## config.mk

```make
export PLATFORM = ihp-sg13g2
export DESIGN_NAME = hockey_court
export DESIGN_NICKNAME = d
export VERILOG_FILES = /design/src/rtl/hockey_pkg.sv /design/src/rtl/hockey_tick_timer.sv /design/src/rtl/hockey_court.sv
export SDC_FILE = /design/constraint.sdc
export NUM_CORES = 1
export LEC_CHECK = 0
export BUFFER_PORTS_ARGS = -buffer_cell sg13g2_buf_2
export CAP_MARGIN = 20
export CORE_UTILIZATION = 55
export DETAILED_ROUTE_END_ITERATION = 8
export HOLD_SLACK_MARGIN = 0.02
export PLACE_DENSITY = 0.78
export SYNTH_ARGS = -nofsm -noshare
export SYNTH_HDL_FRONTEND = slang
export SYNTH_SLANG_ARGS = --single-unit
```

## constraint.sdc

```tcl
create_clock -name clk -period 2.1 [get_ports clk]
set_clock_uncertainty 0.2 [all_clocks]
set_input_delay 0.21 -clock clk [delete_from_list [all_inputs] [get_ports clk]]
set_output_delay 0.21 -clock clk [all_outputs]
set_load 0.01 [all_outputs]
```

## src/rtl/hockey_pkg.sv

```systemverilog
// Shared types for the air-hockey engine: FSM states, puck direction,
// TURN/WINNER codes and the wall-bounce helper.
package hockey_pkg;

    typedef enum logic [3:0] {
        IDLE    = 4'd0,
        DISP    = 4'd1,
        SERVE_A = 4'd2,
        SERVE_B = 4'd3,
        MOVE_AB = 4'd4,
        MOVE_BA = 4'd5,
        RESP_A  = 4'd6,
        RESP_B  = 4'd7,
        GOAL_A  = 4'd8,
        GOAL_B  = 4'd9,
        WIN     = 4'd10
    } state_t;

    typedef enum logic [1:0] {
        DIR_STRAIGHT = 2'd0,
        DIR_UP       = 2'd1,
        DIR_DOWN     = 2'd2
    } dir_t;

    localparam logic [1:0] TURN_A      = 2'd0;
    localparam logic [1:0] TURN_B      = 2'd1;
    localparam logic [1:0] TURN_NONE   = 2'd2;

    localparam logic [1:0] WINNER_NONE = 2'd0;
    localparam logic [1:0] WINNER_A    = 2'd1;
    localparam logic [1:0] WINNER_B   = 2'd2;

    typedef struct packed {
        logic [31:0] y;
        dir_t        dir;
    } bounce_t;

    function automatic int max2(input int a, input int b);
        return (a > b) ? a : b;
    endfunction

    // Raw code 3 has no meaning of its own and plays as straight.
    function automatic dir_t decode_dir(input logic [1:0] raw);
        case (raw)
            2'd1:    return DIR_UP;
            2'd2:    return DIR_DOWN;
            default: return DIR_STRAIGHT;
        endcase
    endfunction

    // One vertical step; hitting the top or bottom wall reflects the puck.
    function automatic bounce_t bounce(input logic [31:0] y, input dir_t dir,
                                       input logic [31:0] court_y);
        bounce_t r;
        r.y   = y;
        r.dir = dir;
        case (dir)
            DIR_UP: begin
                if (y == court_y - 1) begin
                    r.y   = court_y - 2;
                    r.dir = DIR_DOWN;
                end else begin
                    r.y = y + 1;
                end
            end
            DIR_DOWN: begin
                if (y == 0) begin
                    r.y   = 1;
                    r.dir = DIR_UP;
                end else begin
                    r.y = y - 1;
                end
            end
            default: ;
        endcase
        return r;
    endfunction

endpackage

```

## src/rtl/hockey_tick_timer.sv

```systemverilog
// Shared cycle timer: counts 0..limit, flags the terminal count and wraps,
// or is held at zero by clear.
module hockey_tick_timer #(
    parameter int TW = 2
) (
    input  logic          clk,
    input  logic          rst_n,
    input  logic          clear,
    input  logic [TW-1:0] limit,
    output logic          done
);

    logic [TW-1:0] count;

    assign done = (count == limit);

    // NOTE: sequential state is updated with non-blocking assignments only,
    // so every flop samples the pre-edge value of every other flop.
    always_ff @(posedge clk or negedge rst_n) begin
        if (!rst_n) begin
            count <= '0;
        end else if (clear || done) begin
            count <= '0;
        end else begin
            count <= count + TW'(1);
        end
    end

endmodule

```

## src/rtl/hockey_court.sv

```systemverilog
// Two-player air-hockey engine: serve/receive/goal sequencing, puck motion
// with wall bounce, and saturating scores.
module hockey_court
    import hockey_pkg::*;
#(
    parameter int COURT_X    = 5,
    parameter int COURT_Y    = 5,
    parameter int WIN_SCORE  = 3,
    parameter int STEP_TICKS = 3,
    parameter int RESP_TICKS = 3,
    parameter int DISP_TICKS = 3,
    parameter int GOAL_TICKS = 3,
    localparam int XW = $clog2(COURT_X),
    localparam int YW = $clog2(COURT_Y),
    localparam int SW = $clog2(WIN_SCORE + 1)
) (
    input  logic          clk,
    input  logic          rst,
    input  logic          BTNA,
    input  logic          BTNB,
    input  logic [1:0]    DIRA,
    input  logic [1:0]    DIRB,
    input  logic [YW-1:0] YA,
    input  logic [YW-1:0] YB,
    output logic [XW-1:0] X_COORD,
    output logic [YW-1:0] Y_COORD,
    output logic [SW-1:0] SCORE_A,
    output logic [SW-1:0] SCORE_B,
    output logic [1:0]    TURN,
    output logic [3:0]    STATE,
    output logic [1:0]    WINNER
);

    localparam int TMAX = max2(max2(STEP_TICKS, RESP_TICKS), max2(DISP_TICKS, GOAL_TICKS));
    localparam int TW   = (TMAX > 1) ? $clog2(TMAX) : 1;

    state_t        state;
    dir_t          dir;
    logic [XW-1:0] x;
    logic [YW-1:0] y;
    logic [SW-1:0] score_a;
    logic [SW-1:0] score_b;
    logic [1:0]    turn;
    logic [1:0]    winner;

    logic          t_done;
    logic          t_clear;
    logic [TW-1:0] t_limit;
    logic          hit_a;
    logic          hit_b;
    logic          ya_ok;
    logic          yb_ok;
    bounce_t       nb;

    assign X_COORD = x;
    assign Y_COORD = y;
    assign SCORE_A = score_a;
    assign SCORE_B = score_b;
    assign TURN    = turn;
    assign STATE   = state;
    assign WINNER  = winner;

    // NOTE: every signal driven here gets a default first, so no path
    // through the case can leave one unassigned and infer a latch.
    always_comb begin
        t_limit = '0;
        hit_a   = (state == RESP_A) && BTNA && (YA == y);
        hit_b   = (state == RESP_B) && BTNB && (YB == y);
        ya_ok   = 32'(YA) < 32'(COURT_Y);
        yb_ok   = 32'(YB) < 32'(COURT_Y);
        nb      = bounce(32'(y), dir, 32'(COURT_Y));
        case (state)
            DISP:             t_limit = TW'(DISP_TICKS - 1);
            MOVE_AB, MOVE_BA: t_limit = TW'(STEP_TICKS - 1);
            RESP_A, RESP_B:   t_limit = TW'(RESP_TICKS - 1);
            GOAL_A, GOAL_B:   t_limit = TW'(GOAL_TICKS - 1);
            default:          t_limit = '0;
        endcase
        // Timer idles at zero outside timed states; a hit restarts it for the return.
        t_clear = (state == IDLE) || (state == SERVE_A) || (state == SERVE_B) ||
                  (state == WIN) || hit_a || hit_b;
    end

    hockey_tick_timer #(
        .TW (TW)
    ) u_timer (
        .clk   (clk),
        .rst_n (rst),
        .clear (t_clear),
        .limit (t_limit),
        .done  (t_done)
    );

    always_ff @(posedge clk or negedge rst) begin
        if (!rst) begin
            state   <= IDLE;
            dir     <= DIR_STRAIGHT;
            x       <= '0;
            y       <= '0;
            score_a <= '0;
            score_b <= '0;
            turn    <= TURN_NONE;
            winner  <= WINNER_NONE;
        end else begin
            case (state)
                IDLE: begin
                    if (BTNA && !BTNB) begin
                        turn  <= TURN_A;
                        state <= DISP;
                    end else if (BTNB && !BTNA) begin
                        turn  <= TURN_B;
                        state <= DISP;
                    end
                end
                DISP: begin
                    if (t_done) state <= (turn == TURN_A) ? SERVE_A : SERVE_B;
                end
                SERVE_A: begin
                    if (BTNA && ya_ok) begin
                        x     <= '0;
                        y     <= YA;
                        dir   <= decode_dir(DIRA);
                        state <= MOVE_AB;
                    end
                end
                SERVE_B: begin
                    if (BTNB && yb_ok) begin
                        x     <= XW'(COURT_X - 1);
                        y     <= YB;
                        dir   <= decode_dir(DIRB);
                        state <= MOVE_BA;
                    end
                end
                MOVE_AB: begin
                    if (t_done) begin
                        x   <= x + XW'(1);
                        y   <= YW'(nb.y);
                        dir <= nb.dir;
                        if (x == XW'(COURT_X - 2)) state <= RESP_B;
                    end
                end
                MOVE_BA: begin
                    if (t_done) begin
                        x   <= x - XW'(1);
                        y   <= YW'(nb.y);
                        dir <= nb.dir;
                        if (x == XW'(1)) state <= RESP_A;
                    end
                end
                RESP_B: begin
                    if (hit_b) begin
                        x     <= XW'(COURT_X - 2);
                        dir   <= decode_dir(DIRB);
                        state <= MOVE_BA;
                    end else if (t_done) begin
                        if (score_a != SW'(WIN_SCORE)) score_a <= score_a + SW'(1);
                        state <= GOAL_A;
                    end
                end
                RESP_A: begin
                    if (hit_a) begin
                        x     <= XW'(1);
                        dir   <= decode_dir(DIRA);
                        state <= MOVE_AB;
                    end else if (t_done) begin
                        if (score_b != SW'(WIN_SCORE)) score_b <= score_b + SW'(1);
                        state <= GOAL_B;
                    end
                end
                GOAL_A: begin
                    if (t_done) begin
                        if (score_a == SW'(WIN_SCORE)) begin
                            winner <= WINNER_A;
                            state  <= WIN;
                        end else begin
                            turn  <= TURN_B;
                            state <= SERVE_B;
                        end
                    end
                end
                GOAL_B: begin
                    if (t_done) begin
                        if (score_b == SW'(WIN_SCORE)) begin
                            winner <= WINNER_B;
                            state  <= WIN;
                        end else begin
                            turn  <= TURN_A;
                            state <= SERVE_A;
                        end
                    end
                end
                WIN:     ;
                default: state <= IDLE;
            endcase
        end
    end

endmodule

```

==> out/results.txt, run 1 <==
CTS tree = done
Most common cell after layout, fill and taps aside = buf_2
Post-synthesis xor/xnor area fraction = 5.850%
Vias in the first global route = 1520
Critical path required time = 1.97 ns
Endpoints failing setup = 0
Max-fanout violation count = 0
Post-synthesis mux area share = 8.105%
Top cells by area, synth = dfrbpq_1 36%, o21ai_1 6.4%, mux2_1 6.1%
Die width = 108.6 µm
Clock-pin transition on the worst setup and hold timing paths = 0.04 ns
Rows = 19
Final hold violations = 0
Total grt overflow = 0
Fillers = 281
Tap Cells = 0
PostCTS Resize Cnt = 0
Worst Tran Pin Value = 0.3123 ns
Die H = 108.6 µm
Initial core utilization = 56.82%
Fin area = 0.003304 mm²
Worst-Skew Late Latency = 0.19 ns
Run status = finished clean
Fraction of layout cells with a size suffix above 1 = 17.00%
Initial detailed-routing violation count = 155
Minimum clock period = 1.742 ns
Via density per instance = 6.239
I/O pin cnt = 32
Avg WL per Cell = 22.14 µm
WS Path Type = flip-flop to flip-flop
Layout Area Growth over Synthesis = 10.97%
Post-DP HPWL = 4422 µm
Remaining DRCs = 0
# H-tree levels = 2
Cell taking the most area after synthesis = dfrbpq_1
Antenna Cells = 0
Antenna-violating nets left = 0
Int Pwr = 1.377 mW
Post-synthesis cell type count = 29
CP cell instances = buf_1, nor2_1, a21oi_1, mux2_1, buf_1, nand3b_1, o21ai_1, mux2_1
Switch share = 35.59%
First-pass GRT wire length = 9093 µm
CTS root buf = buf_4
Syn Inst Count = 204
Die ar. = 0.01179 mm²
Max IR drop VDD = 0.004537 V
Syn avg cell area = 14.60 µm²
Clock Tree Buf Depth = 2
Net switching power figure = 760.5 µW
Yosys warnings = 1
Max-cap violations = 0
Total Power = 2.137 mW
Syn_nets = 218
Post-CTS Setup Inserts = 0
All-Layer GR Usage = 6.750%
CP arrival = 1.61 ns
Startpoint class of the critical path = flip-flop
Largest net degree at the start of global routing = 9
Antenna violations before repair = 0
Fmax = 573.9 MHz
#FFs+latches synth = 22
Largest family of logic cells by synthesized area = simple AND/OR/NAND/NOR gates
Top cell type's share of synthesized area = 36.20%
Compound-Gate Fraction of Synth Area = 16.70%
RePlAce Congestion = 0.4926
Crit-path max cell delay = 0.24 ns
Mapped cell area = 0.002977 mm²
CP endpoint kind = flip-flop
Worst hold path type = primary input to async pin
Worst Path Buf+Inv = 2
Sequential fraction of the synthesis area = 36.20%
TritonCTS Buffers = 5
Drt pass-1 iters = 4
Worst setup margin = 0.3576 ns
Final #Nets = 261
Power Density = 646.9 mW/mm²
Leakage dissipation = 139.1 nW
Slew headroom = 87.54%
Setup TNS = 0 ns
Fin. max-slew vios = 0
Non-filler cells, final = 247
Placed Cells = 240
Final WL = 5468 µm
Hold Buf Count CTS = 0
Post-synthesis simple-gate area fraction = 26.27%
Most frequent cells in the layout = 31 x buf_2, 22 x dfrbpq_1, 21 x o21ai_1
Critical Path Fanout Max = 8
Via Count = 1541
Seq pwr share = 43.3%
Comb power frac = 48.2%
Placed Area = 0.003221 mm²
Placement Setup Slack = 0.3668 ns
Max stage delay cell, worst path = dfrbpq_1
Clock Power Share = 8.5%
Crit path max-delay family = multiplexers
Core Area = 0.005240 mm²
Part of the cycle the worst path needs = 82.97%
IO buf count = 31
CTS Sinks = 22
RSZ-0062 raised after global routing = false
[worst reg2reg max path, delay by kind of cell, from the launching register on]
| family | cells | stage delay, ns |
|---|---|---|
| compound gates | 2 | 0.26 |
| buf+inv | 2 | 0.30 |
| flops | 1 | 0.24 |
| mux | 2 | 0.43 |
| simple gates | 2 | 0.20 |
[synth_stat cells]
library cell and instances:
buf_8 4, nor3_1 8, nor2b_2 1, xnor2_1 11, buf_4 1, nand2_1 14
nand3_1 11, buf_1 6, nor2_1 17, or4_1 2, nand4_1 8, buf_2 1
and2_1 3, mux2_2 3, inv_1 8, a221oi_1 2, or2_1 4, nand3b_1 3
a22oi_1 2, nor2b_1 5, a21oi_1 17, a21o_1 8, nor3_2 1, nand2b_1 9
o21ai_1 21, mux2_1 10, nand2_2 1, xor2_1 1, dfrbpq_1 22
[flip-flops by register name, summed over array words and instances, names as in the netlist]
signal         cells
STATE              4
X_COORD            3
Y_COORD            3
SCORE_A            2
SCORE_B            2
TURN               2
WINNER             2
dir                2
u_timer.count      2
[cell families (layout without fill, tap and decap cells)]
family	count (synthesis)	after routing
DFF	22	22
AOI/OAI and AO/OA	50	50
muxes	13	13
buffers and inverters	20	63
and+or+nand+nor	87	87
xor gates and xnor gates	12	12
[through the flow]
stage                     hold slack (ns)  utilization [%]
after global placement            0.09708            61.46
after floorplan                   0.07120                -
after CTS                         0.02645            63.05
final                             0.03287            63.05
after global routing              0.02427            63.05
after detailed placement          0.09338            61.46
[power groups by stage]
stage	sequential (mW)	clock, mW	combinational [mW]
final	0.925	0.182	1.03
after global routing	0.948	0.209	1.14
after CTS	0.927	0.189	1.03
after detailed placement	0.935	0	1.02
after global placement	0.930	0	1.02
after floorplan	0.915	0	0.809
[per-layer routing]
layer | vias up | routed length (µm) | GRT usage [%]
Metal4 | 2 | 265 | 0.2033
Metal3 | 45 | 2419 | 10.23
Metal1 | 818 | - | -
Metal5 | - | 12 | 0
Metal2 | 676 | 2769 | 17.60
[layout make-up]
class | count | area (µm²) | share of cell area, %
Multi-Input combinational cell | 162 | 1695 | 51.29
Sequential cell | 22 | 1078 | 32.62
Timing Repair Buffer | 48 | 404.6 | 12.25
Clock buffer | 5 | 72.58 | 2.197
Inverter | 8 | 43.55 | 1.318
Clock inverter | 2 | 10.89 | 0.3295
[path summary, 6_finish.rpt]
check                      slack, ns                        from                    endpoint  cells past startpoint
max                             0.36        STATE[1]$_DFFE_PN0P_         TURN[0]$_DFFE_PN0P_                      8
min                             0.03                         rst      SCORE_B[0]$_DFFE_PN0P_                      1
max reg2reg                     0.36        STATE[1]$_DFFE_PN0P_         TURN[0]$_DFFE_PN0P_                      8
min reg2reg                     0.10  u_timer.count[0]$_DFF_PN0_  u_timer.count[0]$_DFF_PN0_                      1
max in group asynchronous       1.23                         rst          dir[0]$_DFFE_PN0P_                      3
min in group clk                0.10  u_timer.count[0]$_DFF_PN0_  u_timer.count[0]$_DFF_PN0_                      1
Note: power is estimated with default switching activity, not from simulation.
==> inputs of run 2 (changes only) <==
CORE_UTILIZATION = 51   (was 55)
PLACE_DENSITY = 0.76   (was 0.78)
clock period = 1.5 ns   (was 2.1 ns; I/O delays follow)
==> out/results.txt, run 2 (synthesized netlist as in run 1, its figures left out) <==
Drt pass-1 iters = 4
CTS tree = done
Initial core utilization = 54.66%
Slew headroom = 90.54%
Most Used Layer, Global Route = Metal2
Leakage dissipation = 135.5 nW
Clock Tree Buf Depth = 2
Avg WL per Cell = 22.78 µm
Critical path required time = 1.38 ns
Final hold violations = 0
Max reg flops = 4
Die ar. = 0.01241 mm²
RR Startpoint = Y_COORD[2]$_DFFE_PN0P_
CTS root buf = buf_4
Antenna violations before repair = 0
CP cell instances = xnor2_1, nand4_1, nand3_1, nand3_1, a21oi_1, mux2_1
CTS Sinks = 22
Hold Path End = dir[1]$_DFFE_PN0P_
# H-tree levels = 2
Layout Area Growth over Synthesis = 18.83%
Worst Hold Depth = 4
Via Count = 1642
WS Path Type = flip-flop to flip-flop
I/O pin cnt = 32
Hold path startpoint = DIRA[1]
Vias in the first global route = 1642
Metal2 usage = 16.73%
Clock Power Share = 8.2%
Critical Path Fanout Max = 3
Remaining DRCs = 0
CP arrival = 1.32 ns
CP endpoint kind = flip-flop
R2R Setup Slk = 0.06 ns
Rows = 19
Tap Cells = 0
IO buf count = 31
Endpoints failing setup = 0
Largest net degree at the start of global routing = 9
Fraction of layout cells with a size suffix above 1 = 20.59%
Max-fanout violation count = 0
Via density per instance = 6.037
Antenna Cells = 0
RR Endpoint = STATE[0]$_DFFE_PN0P_
Max-cap violations = 0
Part of the cycle the worst path needs = 96.14%
Seq pwr share = 40.2%
Net switching power figure = 1.142 mW
First-pass GRT wire length = 9835 µm
Total Power = 3.177 mW
TritonCTS Buffers = 5
Total grt overflow = 0
Run status = finished clean
Core Area = 0.005447 mm²
Cell mode on critical path = nand3_1
Fmax = 693.4 MHz
All-Layer GR Usage = 7.173%
Crit-path max cell delay = 0.22 ns
Die H = 111.4 µm
Final #Nets = 286
Comb power frac = 51.6%
Minimum clock period = 1.442 ns
RePlAce Congestion = 0.4856
Worst hold path type = primary input to flip-flop
WHS = 0.05446 ns
Power Density = 898.1 mW/mm²
GR Util Metal4 = 0%
Most common cell after layout, fill and taps aside = buf_2
R2R depth = 6
Worst-Skew Late Latency = 0.20 ns
Worst setup margin = 0.05793 ns
Final WL = 6197 µm
Int Pwr = 2.036 mW
Startpoint class of the critical path = flip-flop
Antenna-violating nets left = 0
Max IR drop VDD = 0.009813 V
Worst Tran Pin Value = 0.2372 ns
Most frequent cells in the layout = 37 x buf_2, 33 x buf_1, 21 x dfrbpq_1, 21 x o21ai_1, 17 x nor2_1
Max stage delay cell, worst path = dfrbpq_1
Switch share = 35.93%
Placement Setup Slack = 0.02388 ns
Initial detailed-routing violation count = 94
Die width = 111.4 µm
Fillers = 307
Post-DP HPWL = 4893 µm
Fin. max-slew vios = 0
Metal3 usage = 12.46%
Clock-pin transition on the worst setup and hold timing paths = 0.04 ns
==> run 2: area by class of cell <==
class,count,area [µm²],area share (%)
Multi-Input combinational cell,162,1709,48.31
Sequential cell,22,1080,30.51
Timing Repair Buffer,73,620.5,17.54
Clock buffer,5,72.58,2.051
Inverter,8,45.36,1.282
Clock inverter,2,10.89,0.3077
==> run 2: worst max-delay path by stage <==
stage                                    start                    to  slack [ns]  cells after the start
floorplan               Y_COORD[1]$_DFFE_PN0P_    dir[0]$_DFFE_PN0P_        0.01                      7
global placement    u_timer.count[1]$_DFF_PN0_  STATE[3]$_DFFE_PN0P_        0.06                      6
detailed placement  u_timer.count[1]$_DFF_PN0_  STATE[3]$_DFFE_PN0P_        0.02                      6
CTS                       STATE[3]$_DFFE_PN0P_  STATE[0]$_DFFE_PN0P_       0.006                      7
global route              STATE[0]$_DFFE_PN0P_  STATE[1]$_DFFE_PN0P_       -0.02                      9
finish                  Y_COORD[2]$_DFFE_PN0P_  STATE[0]$_DFFE_PN0P_        0.06                      6
==> run 2: worst max-delay path: cells and delay by family (launching register included) <==
| kind | cells | cell delay, ns |
|---|---|---|
| AND/OR/NAND/NOR | 3 | 0.45 |
| flip-flops | 1 | 0.22 |
| multiplexers | 1 | 0.19 |
| AO/OA/AOI/OAI | 1 | 0.16 |
| XOR/XNOR | 1 | 0.11 |
==> run 2: repair_timing <==
item                                    in CTS  in global routing
setup buffers                                0                  5
endpoints found under the setup margin       0                 13
endpoints found under the hold margin        2                  0
hold buffers                                 1                  0
resized for setup                            0                 10
==> run 2: routing by layer <==
metal / part of all wire (%) / wire, µm / vias up
Metal1: - / - / 866
Metal3: 47 / 2910 / 55
Metal4: 4.1 / 253 / 4
Metal5: 0.19 / 12 / -
Metal2: 49 / 3021 / 717
==> run 2: power groups by stage <==
stage	Clock [mW]	Combinational [mW]	Sequential (mW)
floorplan	0	1.14	1.28
global placement	0	1.53	1.28
detailed placement	0	1.56	1.28
CTS	0.268	1.58	1.27
global route	0.297	1.80	1.30
finish	0.262	1.64	1.28
==> run 2: stage by stage <==
stage,cells,TNS [ns],utilization [%],instance area [µm²]
floorplan,204,0,-,2983
global placement,259,0,61.83,3368
detailed placement,259,0,61.83,3368
CTS,267,0,63.66,3467
global route,272,-0.09247,64.96,3538
finish,272,0,64.96,3538
